### src/rtl/noc_arb_pkg.sv
`default_nettype none
// +----------------------------------------------------------------------+
// | noc_arb_pkg : shared constants and rotate-priority helper             |
// | Rev 1.0                                                              |
// +----------------------------------------------------------------------+
package noc_arb_pkg;

    localparam int NCH   = 4;
    localparam int CH_W  = 2;
    localparam int DEPTH = 16;
    localparam int CNT_W = 5;

    // Returns {found, ch}; offsets are walked from far to near so the
    // channel immediately after ptr overrides everything else.
    function automatic logic [CH_W:0] rr_pick(
        input logic [NCH-1:0]  eligible,
        input logic [CH_W-1:0] ptr
    );
        logic [CH_W-1:0] idx;
        logic [CH_W:0]   res;
        res = '0;
        for (int i = NCH; i >= 1; i--) begin
            idx = ptr + CH_W'(i);
            if (eligible[idx]) begin
                res = {1'b1, idx};
            end
        end
        return res;
    endfunction

endpackage
`default_nettype wire

### src/rtl/arb4_rr_pick.sv
`default_nettype none
// +----------------------------------------------------------------------+
// | arb4_rr_pick : combinational rotate-priority encoder                  |
// | Rev 1.0                                                              |
// +----------------------------------------------------------------------+
module arb4_rr_pick
    import noc_arb_pkg::*;
(
    input  logic [NCH-1:0]  eligible,
    input  logic [CH_W-1:0] ptr,
    output logic            found,
    output logic [CH_W-1:0] ch
);

    logic [CH_W:0] w_pick;

    always_comb begin
        w_pick = rr_pick(eligible, ptr);
        found  = w_pick[CH_W];
        ch     = w_pick[CH_W-1:0];
    end

endmodule
`default_nettype wire

### src/rtl/arb4_rr_1705.sv
`default_nettype none
// +----------------------------------------------------------------------+
// | arb4_rr_1705 : credit-limited round-robin grant generator that        |
// | tracks request-FIFO occupancy per channel and drives back-pressure.   |
// | Rev 1.0                                                              |
// +----------------------------------------------------------------------+
module arb4_rr_1705
    import noc_arb_pkg::*;
#(
    parameter int MAX_OUT = 2
)
(
    input  logic                 clk,
    input  logic                 rst,
    input  logic                 p_req_val,
    input  logic [CH_W-1:0]      p_req_ch,
    input  logic                 p_done,
    input  logic                 p_en,
    output logic                 p_req_rdy,
    output logic                 p_arb_val,
    output logic [CH_W-1:0]      p_arb_ch,
    output logic [NCH*CNT_W-1:0] p_pend
);

    localparam int OUT_W = $clog2(MAX_OUT + 1);

    logic [CNT_W-1:0] r_cnt     [NCH];
    logic [CNT_W-1:0] w_cnt_nxt [NCH];
    logic [CNT_W-1:0] r_total;
    logic [CNT_W-1:0] w_total_nxt;
    logic [OUT_W-1:0] r_out;
    logic [OUT_W-1:0] w_out_nxt;
    logic [CH_W-1:0]  r_rr_ptr;
    logic             r_arb_val;
    logic [CH_W-1:0]  r_arb_ch;

    logic [NCH-1:0]   w_elig;
    logic [NCH-1:0]   w_inc;
    logic [NCH-1:0]   w_dec;
    logic             w_found;
    logic [CH_W-1:0]  w_win;
    logic             w_credit;
    logic             w_grant;
    logic             w_enq;
    logic             w_done;

    generate
        for (genvar i = 0; i < NCH; i++) begin : g_ch
            assign w_elig[i] = |r_cnt[i];
            assign w_inc[i]  = w_enq   & (p_req_ch == CH_W'(i));
            assign w_dec[i]  = w_grant & (w_win    == CH_W'(i));
            assign p_pend[i*CNT_W +: CNT_W] = r_cnt[i];
        end
    endgenerate

    arb4_rr_pick u_pick (
        .eligible (w_elig),
        .ptr      (r_rr_ptr),
        .found    (w_found),
        .ch       (w_win)
    );

    // Credit is judged on the registered count, so a same-cycle p_done
    // never unlocks a grant.
    assign w_credit  = (r_out < OUT_W'(MAX_OUT));
    assign w_grant   = p_en & w_found & w_credit;
    assign p_req_rdy = (r_total < CNT_W'(DEPTH));
    assign w_enq     = p_req_val & p_req_rdy;
    assign w_done    = p_done & (r_out != '0);

    always_comb begin
        for (int i = 0; i < NCH; i++) begin
            w_cnt_nxt[i] = r_cnt[i];
            case ({w_inc[i], w_dec[i]})
                2'b10:   w_cnt_nxt[i] = r_cnt[i] + CNT_W'(1);
                2'b01:   w_cnt_nxt[i] = r_cnt[i] - CNT_W'(1);
                default: w_cnt_nxt[i] = r_cnt[i];
            endcase
        end

        w_total_nxt = r_total;
        case ({w_enq, w_grant})
            2'b10:   w_total_nxt = r_total + CNT_W'(1);
            2'b01:   w_total_nxt = r_total - CNT_W'(1);
            default: w_total_nxt = r_total;
        endcase

        w_out_nxt = r_out;
        case ({w_grant, w_done})
            2'b10:   w_out_nxt = r_out + OUT_W'(1);
            2'b01:   w_out_nxt = r_out - OUT_W'(1);
            default: w_out_nxt = r_out;
        endcase
    end

    always_ff @(posedge clk or negedge rst) begin
        if (!rst) begin
            for (int i = 0; i < NCH; i++) begin
                r_cnt[i] <= '0;
            end
            r_total   <= '0;
            r_out     <= '0;
            r_rr_ptr  <= CH_W'(NCH - 1);
            r_arb_val <= 1'b0;
            r_arb_ch  <= '0;
        end else begin
            for (int i = 0; i < NCH; i++) begin
                r_cnt[i] <= w_cnt_nxt[i];
            end
            r_total   <= w_total_nxt;
            r_out     <= w_out_nxt;
            r_arb_val <= w_grant;
            if (w_grant) begin
                r_rr_ptr <= w_win;
                r_arb_ch <= w_win;
            end
        end
    end

    assign p_arb_val = r_arb_val;
    assign p_arb_ch  = r_arb_ch;

`ifndef SYNTHESIS
    // Upstream protocol errors: enqueue into a full FIFO, or a completion
    // with nothing outstanding.
    a_enq_when_full: assert property (@(posedge clk) disable iff (!rst)
        p_req_val |-> p_req_rdy);
    a_done_underflow: assert property (@(posedge clk) disable iff (!rst)
        p_done |-> (r_out != '0));
`endif

endmodule
`default_nettype wire

### config.mk
export PLATFORM = ihp-sg13g2
export DESIGN_NAME = arb4_rr_1705
export DESIGN_NICKNAME = d
export VERILOG_FILES = /design/src/rtl/noc_arb_pkg.sv /design/src/rtl/arb4_rr_pick.sv /design/src/rtl/arb4_rr_1705.sv
export SDC_FILE = /design/constraint.sdc
export NUM_CORES = 1
export LEC_CHECK = 0
export ABC_AREA = 1
export BUFFER_PORTS_ARGS = -buffer_cell sg13g2_buf_4
export CAP_MARGIN = 20
export CORE_MARGIN = 25
export CORE_UTILIZATION = 55
export CTS_BUF_LIST = sg13g2_buf_16
export DETAILED_ROUTE_END_ITERATION = 6
export PLACE_DENSITY_LB_ADDON = 0.05
export SLEW_MARGIN = 20
export SYNTH_ARGS = -nofsm -noshare
export SYNTH_HDL_FRONTEND = slang
export SYNTH_SLANG_ARGS = --single-unit
### constraint.sdc
create_clock -name clk -period 2 [get_ports clk]
set_input_delay 0.2 -clock clk [delete_from_list [all_inputs] [get_ports clk]]
set_output_delay 0.2 -clock clk [all_outputs]
set_load 0.1 [all_outputs]
==> results by group, run 1 <==
Final layout
  • Area Overhead vs Synth: 25.0%
  • Register area: around 0.0016 mm^2
  • Number of fill cells: about 340
  • Share of layout cells above drive strength 1: a little over a fifth
  • Design area: between 0.005 and 0.006 mm^2
  • # diodes: 0
  • Area of the multi-input gates: approximately 0.0021 mm^2
  • Final net count: 370

Die
  • Die footprint: 0.0184 mm^2
  • CORE AREA: slightly above 0.007 mm^2
  • Io pins: 31
  • Rows: 22
  • Die height: roughly 140 um
  • Die X: 135 um
  • Initial Util: between 50 and 60%
  • N_taps: 0

STA
  • Fin crit period: 1.82 ns
  • Min Hold Slack: around 0.24 ns
  • Final slew viol count: 0
  • Max-fanout violation count: 0
  • Finish-stage setup viols: 0
  • Setup tns final: 0 ns
  • Slew headroom: 90.5%
  • Period utilization: ~91%
  • Final WS setup: 0.185 ns
  • Clock Skews: 0.00285 ns
  • RSZ-0062 raised after global routing: false
  • F_max: between 500 and 600 MHz
  • Hold Vio Cnt, Final: 0
  • Slew at the pin closest to its max-slew limit: ~0.24 ns

Detailed routing
  • Via count: 2080
  • DR DRC count: 0
  • Vias per std cell: between 5 and 6
  • First-iteration detailed-routing DRC count: 100
  • Routed len/inst: roughly 20 um
  • First-pass iteration count of the detailed router: 5
  • Final ANT Viol Nets: 0
  • Wirelength, routed: ~7100 um

Clocking
  • Clk buf depth: 2
  • CTS Sinks: 32
  • Clock transition at the registers of the reported paths: 0.02 ns
  • Cts bufs inserted: 9
  • Latest clock arrival within the worst-skew pair: approximately 0.16 ns
  • H-tree levels: 3
  • Clock root cell: buf_16
  • CTS tree: done
  • Post-CTS Hold Fix Bufs: 0

Critical path
  • Crit end category: flip-flop
  • Top delay family on crit path: simple AND/OR/NAND/NOR gates
  • Bufs and invs on worst path: 1
  • CP max-delay cell: dfrbpq_1
  • Crit path largest cell delay: around 0.22 ns
  • Crit-path cells: nor2_2 -> nand4_1 -> nand3_1 -> nor2b_2 -> nand2_1 -> nand2_1 -> nand2_1 -> nand3_1 -> buf_4 -> nand2_2 -> a21oi_2 -> nand2_1 -> o21ai_1 -> nand2_1 -> xnor2_1
  • Arrival time at the worst endpoint: between 1.5 and 2 ns
  • Required time of the critical path: between 2 and 2.5 ns
  • Setup crit start kind: flip-flop
  • Crit path max fanout: 6
  • Setup Crit Path Kind: reg2reg
  • Most common cell type on the critical path: nand2_1

Synthesis
  • Seq/Total Area, Yosys: between 30% and 40%
  • Syn_area_per_cell: 13.4 um^2
  • Unique masters post-synth: 27
  • Cells after Synth: between 200 and 300
  • Net Count, Synth: 306
  • Ys flop type: dfrbpq_1
  • Mapped Area: roughly 0.004 mm^2
  • Yosys warns: 1
  • Register bit total from synthesis: 32

Placement
  • Post-place setup slack: -0.0129 ns
  • GPL Wtd Cong: approximately 0.50
  • Placed instance area: around 0.0045 mm^2
  • Detail Placement HPWL: around 5700 um
  • PortBufs: 30

GRT
  • Grt total ovfl: 0
  • Pin count of the biggest net entering global routing: 9
  • Initial antenna violation count: 0
  • GRT Overall Usage: ~5.7%
  • Vias in the first global route: approximately 2100
  • First-pass GRT wire length: ~12000 um

Outcome
  • Status: finished, final reports clean

Hold path
  • Worst hold path type: in2async

Power and ir drop
  • Max VDD drop: 0.00714 V
  • Leakage: 166 nW
  • PwrDens: about 1000 mW/mm^2
  • Final Power: a little under 5 mW

Job
  • Max-cap check violation count: 0
-- power by group --
| group | switching, mW | internal [mW] | total (mW) |
|---|---|---|---|
| Clock | 0.224 | 0.651 | 0.876 |
| Combinational | 1.72 | 0.827 | 2.55 |
| Sequential | 0.168 | 1.31 | 1.47 |
| Total | 2.12 | 2.79 | 4.90 |
-- state kept, by name, summed over array words and instances, names as in the netlist --
name and flops:
p_pend 20, r_total 5, r_out 2, p_arb_val 1, r_rr_ptr 2, p_arb_ch 2
-- path summary, 6_finish.rpt --
kind,from,to,slack [ns],cells past startpoint
max in group asynchronous,rst,r_total[0],1.23,3
worst max register to register,p_pend[2],p_pend[14],0.18,15
worst max-delay path,p_pend[2],p_pend[14],0.18,15
min in group clk,p_en,r_out[1],0.24,3
worst min-delay path,rst,p_pend[10],0.24,1
worst min register to register,r_out[1],p_arb_val,0.29,1
-- through the flow --
step | instances | utilization [%]
3_5_place_dp | 344 | 63.9
3_3_place_gp | 344 | 63.9
4_1_cts | 355 | 70.0
6_report | 361 | 71.1
2_1_floorplan | 299 | -
5_1_grt | 361 | 71.1
-- cells in the mapped netlist, types with 2 or more instances --
library cell / number / share of area, %
a21o_1: 5 / 1.6
a21oi_1: 16 / 3.6
o21ai_1: 17 / 3.8
inv_2: 2 / 0.36
inv_8: 3 / 1.4
inv_1: 31 / 4.2
nand2_2: 10 / 2.7
a21oi_2: 4 / 1.4
nor2b_1: 8 / 1.8
nor3_1: 5 / 1.1
nand2b_1: 5 / 1.1
nor2_1: 15 / 2.7
xor2_1: 6 / 2.2
dfrbpq_1: 32 / 39
nand4_1: 10 / 2.7
nand3_1: 27 / 6.1
nand3b_1: 2 / 0.63
or2_1: 2 / 0.45
xnor2_1: 14 / 5.1
nand2_1: 66 / 12
nor2_2: 10 / 2.7
a22oi_1: 3 / 0.81
buf_2: 2 / 0.45
-- kinds of logic (layout without fill, tap and decap cells) --
kind of cell           Yosys count  after routing  share of synthesized area [%]
AND/OR/NAND/NOR                162            162                           34.6
AO/OA/AOI/OAI                   45             45                           11.3
buffers and inverters           40            102                           7.86
flip-flops                      32             32                           39.0
XOR/XNOR                        20             20                           7.22
-- cell usage in the layout (no fill, tap or decap) --
cell,instances
nand2_1,66
buf_4,34
inv_1,31
dfrbpq_1,30
nand3_1,27
buf_1,23
o21ai_1,17
a21oi_1,16
nor2_1,15
xnor2_1,14
nor2_2,10
nand4_1,10
nand2_2,10
buf_16,9
nor2b_1,7
xor2_1,6
a21o_1,5
nand2b_1,5
a21oi_2,4
nor3_1,4
inv_8,3
a22oi_1,3
nor3_2,2
inv_2,2
nand3b_1,2
or2_1,2
dfrbpq_2,2
nor2b_2,1
and2_1,1
-- routing by layer --
layer	part of all wire, %	vias to the layer above	GRT usage [%]	wire, um
Metal1	-	1129	-	-
Metal2	53	910	14.5	3750
Metal3	45	39	9.07	3190
Metal4	2.4	2	0	173
Metal5	0.34	-	0	24
-- timing repair --
item | CTS | global route
setup endpoints to repair | 1 | 12
pin swaps | 1 | 6
cloned | 0 | 0
setup buffers | 2 | 8
endpoints found under the hold margin | 0 | 0
resized for setup | 0 | 4
-- layout make-up --
type	count	share of cell area (%)
Inverter	36	4.73
Clock buffer	9	8.13
Sequential cell	32	31.3
Timing Repair Buffer	57	13.1
Multi-Input combinational cell	227	42.7
Power figures use the tool's default switching activity.
==> run 2, diff against run 1 <==
CORE_ASPECT_RATIO = 1.2   (was unset)
CTS_BUF_LIST = sg13g2_buf_2 sg13g2_buf_4 sg13g2_buf_8   (was sg13g2_buf_16)
SKIP_CTS_REPAIR_TIMING = 1   (was unset)
==> run 2 against run 1 <==
Sequential share of layout area is 1.8 points higher. Worst hold slack lost 0.071 ns. Register-to-register slack lost 0.04 ns. Worst setup slack got worse by 0.039 ns. Cell area decreased by 5.5%. Die area increased by 0.20%. Sequential power about the same.
==> results by group, run 2 (same netlist as run 1, synthesis figures left out) <==
Outcome
  • Status: finished, final reports clean

Critical path
  • Crit path largest cell delay: 0.23 ns (about the same)
  • Bufs and invs on worst path: 2 (+1)
  • Worst r2r dst: p_pend[3]
  • CP max-delay cell: dfrbpq_1
  • Setup crit start kind: flip-flop
  • R2r setup slk: 0.15 ns (-0.04 ns)
  • R2R Path Start: p_pend[7]
  • Crit end category: flip-flop
  • Crit path max fanout: 5 (-1)
  • Most common cell type on the critical path: nand2_1
  • Crit-path cells: nor2_2 -> nand4_1 -> buf_1 -> nand3_1 -> nor2b_2 -> nand2_1 -> nand2_1 -> nand2_1 -> nand4_1 -> buf_1 -> nand2_1 -> a21oi_1 -> nand2_1 -> nand2_1 -> nand2_1 -> nand3_1 -> nand2_1
  • R2R depth: 17 (+2)
  • Required time of the critical path: 2.10 ns (+0.06 ns)
  • Arrival time at the worst endpoint: 1.96 ns (+0.11 ns)
  • Top delay family on crit path: simple AND/OR/NAND/NOR gates
  • Setup Crit Path Kind: reg2reg

STA
  • Period utilization: 92.7% (+2.0 points)
  • Min Hold Slack: 0.172 ns (-0.0712 ns)
  • Max-fanout violation count: 0 (unchanged)
  • F_max: 539 MHz (-2.1%)
  • Setup tns final: 0 ns (unchanged)
  • Finish-stage setup viols: 0 (unchanged)
  • Hold Vio Cnt, Final: 0 (unchanged)
  • Clock Skews: 0.00524 ns (+0.00239 ns)
  • Fin crit period: 1.85 ns (+0.0393 ns)
  • Final WS setup: 0.146 ns (-0.0393 ns)
  • Slew headroom: 91.0% (+0.43 points)
  • Final slew viol count: 0 (unchanged)
  • Slew at the pin closest to its max-slew limit: 0.227 ns (-0.0107 ns)

Job
  • Max-cap check violation count: 0 (unchanged)

Hold path
  • Worst hold path type: in2async

GRT
  • Grt total ovfl: 0 (unchanged)
  • Initial antenna violation count: 0 (unchanged)
  • GRT Overall Usage: 5.87% (+0.13 points)
  • Vias in the first global route: 2017 (-1.8%)
  • First-pass GRT wire length: 11800 um (+0.31%)
  • Pin count of the biggest net entering global routing: 9 (unchanged)

Clocking
  • Clock transition at the registers of the reported paths: 0.04 ns (+0.02 ns)
  • CTS Sinks: 32 (unchanged)
  • Clk buf depth: 2 (unchanged)
  • Cts bufs inserted: 9 (unchanged)
  • Latest clock arrival within the worst-skew pair: 0.22 ns (+0.06 ns)
  • Clock root cell: buf_4
  • CTS tree: done
  • H-tree levels: 3 (unchanged)

Final layout
  • Layout Utilization: 67.8% (-3.4 points)
  • Share of layout cells above drive strength 1: 21.2% (-0.12 points)
  • Area Overhead vs Synth: 18.2%
  • Design area: 0.00475 mm^2 (-5.5%)
  • Most frequent cells in the layout: nand2_1, buf_4, inv_1
  • # diodes: 0 (unchanged)
  • Most common cell after layout, fill and taps aside: nand2_1
  • Fin cells: 363 (+0.55%)
  • Largest register FFs: 20 (unchanged)
  • Final net count: 372 (+0.54%)

Detailed routing
  • Vias per std cell: 5.61 (-2.6%)
  • Final ANT Viol Nets: 0 (unchanged)
  • First-iteration detailed-routing DRC count: 111 (+11%)
  • Wirelength, routed: 7320 um (+2.4%)
  • First-pass iteration count of the detailed router: 4 (-1)
  • Routed len/inst: 20.2 um (+1.9%)
  • DR DRC count: 0 (unchanged)
  • Via count: 2038 (-2.0%)

Power and ir drop
  • Leakage: 167 nW (+1.1%)
  • Final Power: 4.32 mW (-12%)
  • Max VDD drop: 0.00707 V (-0.93%)
  • PwrDens: 910 mW/mm^2 (-6.8%)

Die
  • Die footprint: 0.0184 mm^2 (+0.20%)
  • Die height: 144 um (+6.0%)
  • Io pins: 31 (unchanged)
  • CORE AREA: 0.00701 mm^2 (-0.77%)
  • N_taps: 0 (unchanged)
  • Initial Util: 57.3% (+0.44 points)
  • Die X: 128 um (-5.5%)
  • Rows: 24 (+9.1%)

Placement
  • GPL Wtd Cong: 0.487 (-2.4%)
  • DP Cell Count: 344 (unchanged)
  • Detail Placement HPWL: 5660 um (-0.24%)
  • PortBufs: 30 (unchanged)
  • Post-place setup slack: 0.0938 ns (+0.107 ns)
  • Placed instance area: 0.00451 mm^2 (unchanged)
-- run 2: metal layers --
| layer | track usage, % | up-vias | wire, um | part of all wire, % |
|---|---|---|---|---|
| Metal1 | - | 1127 | - | - |
| Metal2 | 16.3 | 883 | 4300 | 59 |
| Metal3 | 8.22 | 28 | 2820 | 39 |
| Metal4 | 0 | 0 | 198 | 2.7 |
| Metal5 | 0 | - | 0 | 0 |
-- run 2: how the worst max path moves through the flow --
stage / start / to / slack, ns / cells past startpoint
floorplan: p_pend[15] / p_pend[19] / 0.03 / 13
global placement: r_rr_ptr[0] / p_pend[14] / 0.10 / 14
detailed placement: r_rr_ptr[0] / p_pend[12] / 0.09 / 13
CTS: r_rr_ptr[0] / p_pend[14] / 0.07 / 14
global route: p_pend[7] / p_pend[8] / -0.07 / 15
finish: p_pend[7] / p_pend[3] / 0.15 / 17
-- run 2: cell type report --
type	instances	area [um^2]
inverters	36	238
fillers	364	2260
flip-flops and latches	32	1570
clock buffers	9	131
multi-input cells	227	2150
repair buffers	59	660
-- run 2: report_power, final --
group          internal, mW  switching, mW
clock                 0.164          0.149
combinational         0.817           1.71
sequential             1.30          0.175
==> run 3, diff against run 2 <==
SETUP_SLACK_MARGIN = 0.2   (was unset)
SLEW_MARGIN = 0   (was 20)
==> run 3 against run 2 <==
Power rose by 6.7%. Maximum frequency is 6.9% higher. Sequential power rose by 7%. Cell count grew 8.8%. Die area unchanged. Sequential share of layout area decreased by 1.8 points. Clock skew is 0.0016 ns higher. Via count rose by 7.3%. Global-route usage decreased by 0.17 points. Wire length increased by 5.8%. Worst hold slack worse by 0.0058 ns. Combinational power up 6%.
==> results by group, run 3 (same netlist as run 1, synthesis figures left out) <==
Die
  • Rows: 24 (unchanged)
  • Die height: 144 um (unchanged)
  • Io pins: 31 (unchanged)
  • N_taps: 0 (unchanged)
  • CORE AREA: 0.00701 mm^2 (unchanged)
  • Die X: 128 um (unchanged)
  • Die footprint: 0.0184 mm^2 (unchanged)
  • Initial Util: 57.3% (unchanged)

STA
  • F_max: 577 MHz (+6.9%)
  • Slew headroom: 90.8% (-0.16 points)
  • Fin crit period: 1.73 ns (-0.120 ns)
  • Final slew viol count: 0 (unchanged)
  • Setup tns final: 0 ns (unchanged)
  • Final WS setup: 0.266 ns (+0.120 ns)
  • Slew at the pin closest to its max-slew limit: 0.230 ns (+0.00392 ns)
  • Clock Skews: 0.00680 ns (+0.00156 ns)
  • Finish-stage setup viols: 0 (unchanged)
  • RSZ-0062 raised after global routing: true
  • Min Hold Slack: 0.166 ns (-0.00582 ns)
  • Period utilization: 86.7% (-6.0 points)
  • Hold Vio Cnt, Final: 0 (unchanged)
  • Max-fanout violation count: 0 (unchanged)

Clocking
  • H-tree levels: 3 (unchanged)
  • CTS Sinks: 32 (unchanged)
  • Clock transition at the registers of the reported paths: 0.04 ns (about the same)
  • Cts bufs inserted: 9 (unchanged)
  • Latest clock arrival within the worst-skew pair: 0.22 ns (about the same)
  • CTS tree: done
  • Clock root cell: buf_4
  • Clk buf depth: 2 (unchanged)

Final layout
  • Most common cell after layout, fill and taps aside: nand2_1
  • Share of layout cells above drive strength 1: 32.2% (+11 points)
  • # diodes: 0 (unchanged)
  • Largest register FFs: 20 (unchanged)
  • Number of fill cells: 344 (-5.5%)
  • Area Overhead vs Synth: 27.7%
  • Most frequent cells in the layout: nand2_1, buf_1, buf_4
  • Final net count: 400 (+7.5%)

Power and ir drop
  • Switching part of the total: 46.4% (-0.68 points)
  • Pint: 2.47 mW (+8.1%)
  • Clk pwr share: 7.8% (+0.5 points)
  • NetSw: 2.14 mW (+5.1%)
  • Combinational cell fraction of total power: 57.9% (-0.6 points)
  • Max VDD drop: 0.0111 V (+56%)
  • PwrDens: 899 mW/mm^2 (-1.2%)
  • Seq pwr share: 34.2% (about the same)
  • Leakage: 151 nW (-10%)

Critical path
  • Setup crit start kind: flip-flop
  • Crit path largest cell delay: 0.26 ns (+0.03 ns)
  • CP max-delay cell: dfrbpq_2
  • Crit path max fanout: 8 (+3)
  • Required time of the critical path: 2.10 ns (about the same)
  • Setup Crit Path Kind: reg2reg
  • Arrival time at the worst endpoint: 1.83 ns (-0.13 ns)
  • Crit-path cells: xnor2_1 -> nand3_1 -> buf_1 -> nand2_1 -> a21oi_2 -> nor2_2 -> nand3_1 -> buf_4 -> nand2_2 -> a21oi_2 -> buf_1 -> o21ai_1 -> nand2_1 -> xnor2_1
  • Crit end category: flip-flop

Placement
  • Post-place setup slack: 0.107 ns (+0.0133 ns)
  • PortBufs: 30 (unchanged)
  • Detail Placement HPWL: 5590 um (-1.1%)
  • GPL Wtd Cong: 0.482 (-1.1%)

GRT
  • Grt Metal2 use: 16.5% (+0.23 points)
  • First-pass GRT wire length: 11600 um (-1.4%)
  • Grt Metal4 use: 0% (unchanged)
  • Initial antenna violation count: 0 (unchanged)
  • Pin count of the biggest net entering global routing: 9 (unchanged)
  • Vias in the first global route: 1951 (-3.3%)
  • Grt total ovfl: 0 (unchanged)
  • GRT Overall Usage: 5.70% (-0.17 points)
  • Metal3 global-route usage: 7.43% (-0.79 points)
  • GRT Max-Usage Layer: Metal2

Detailed routing
  • First-iteration detailed-routing DRC count: 107 (-3.6%)
  • Wirelength, routed: 7740 um (+5.8%)
  • Vias per std cell: 5.54 (-1.4%)
  • Final ANT Viol Nets: 0 (unchanged)
  • Via count: 2187 (+7.3%)
  • First-pass iteration count of the detailed router: 4 (unchanged)
  • DR DRC count: 0 (unchanged)
  • Routed len/inst: 19.6 um (-2.8%)

Outcome
  • Status: finished, final reports clean

Job
  • Max-cap check violation count: 0 (unchanged)

Hold path
  • Worst hold path type: in2reg
[run 3: final cells by class]
type                            count  area (um^2)  area share [%]
Multi-Input combinational cell    227         2240            43.6
Sequential cell                    32         1610            31.3
Timing Repair Buffer               87          880            17.1
Inverter                           36          243            4.74
Clock buffer                       13          167            3.25
[run 3: stage by stage]
| stage | cell area, um^2 | std cells | util (%) | power (mW) |
|---|---|---|---|---|
| floorplan | 4060 | 299 | - | 3.45 |
| global placement | 4500 | 337 | 64.2 | 3.94 |
| detailed placement | 4500 | 337 | 64.2 | 3.97 |
| CTS | 4670 | 350 | 66.6 | 4.34 |
| global route | 5130 | 395 | 73.2 | 4.90 |
| finish | 5130 | 395 | 73.2 | 4.61 |
[run 3: worst paths after layout]
path	startpoint	end	slack (ns)	cells past startpoint
max	r_rr_ptr[0]	p_pend[19]	0.27	14
min	p_en	r_out[1]	0.17	3
max reg2reg	r_rr_ptr[0]	p_pend[19]	0.27	14
min reg2reg	p_pend[14]	p_pend[14]	0.28	1
max in group asynchronous	rst	p_pend[5]	1.29	3
min in group asynchronous	rst	r_total[2]	0.19	1
[run 3: metal layers]
layer   wire, um  share of wire, %  vias to the layer above
Metal5         0                 0                        -
Metal4       211               2.7                        0
Metal3      2830                37                       44
Metal2      4700                61                      954
Metal1         -                 -                     1189
[run 3: power groups by stage]
stage / Sequential [mW] / Clock, mW / Combinational, mW
after CTS: 1.58 / 0.369 / 2.40
after global routing: 1.61 / 0.401 / 2.89
after global placement: 1.58 / 0 / 2.36
after floorplan: 2.23 / 0 / 1.22
final: 1.58 / 0.361 / 2.67
after detailed placement: 1.59 / 0 / 2.38
[run 3: critical path, delay by kind of cell, from the launching register on]
family                    cells  cell delay (ns)
AOI/OAI and AO/OA             3             0.23
xor gates and xnor gates      2             0.29
buffers and inverters         3             0.30
DFF                           1             0.26
and+or+nand+nor               6             0.54
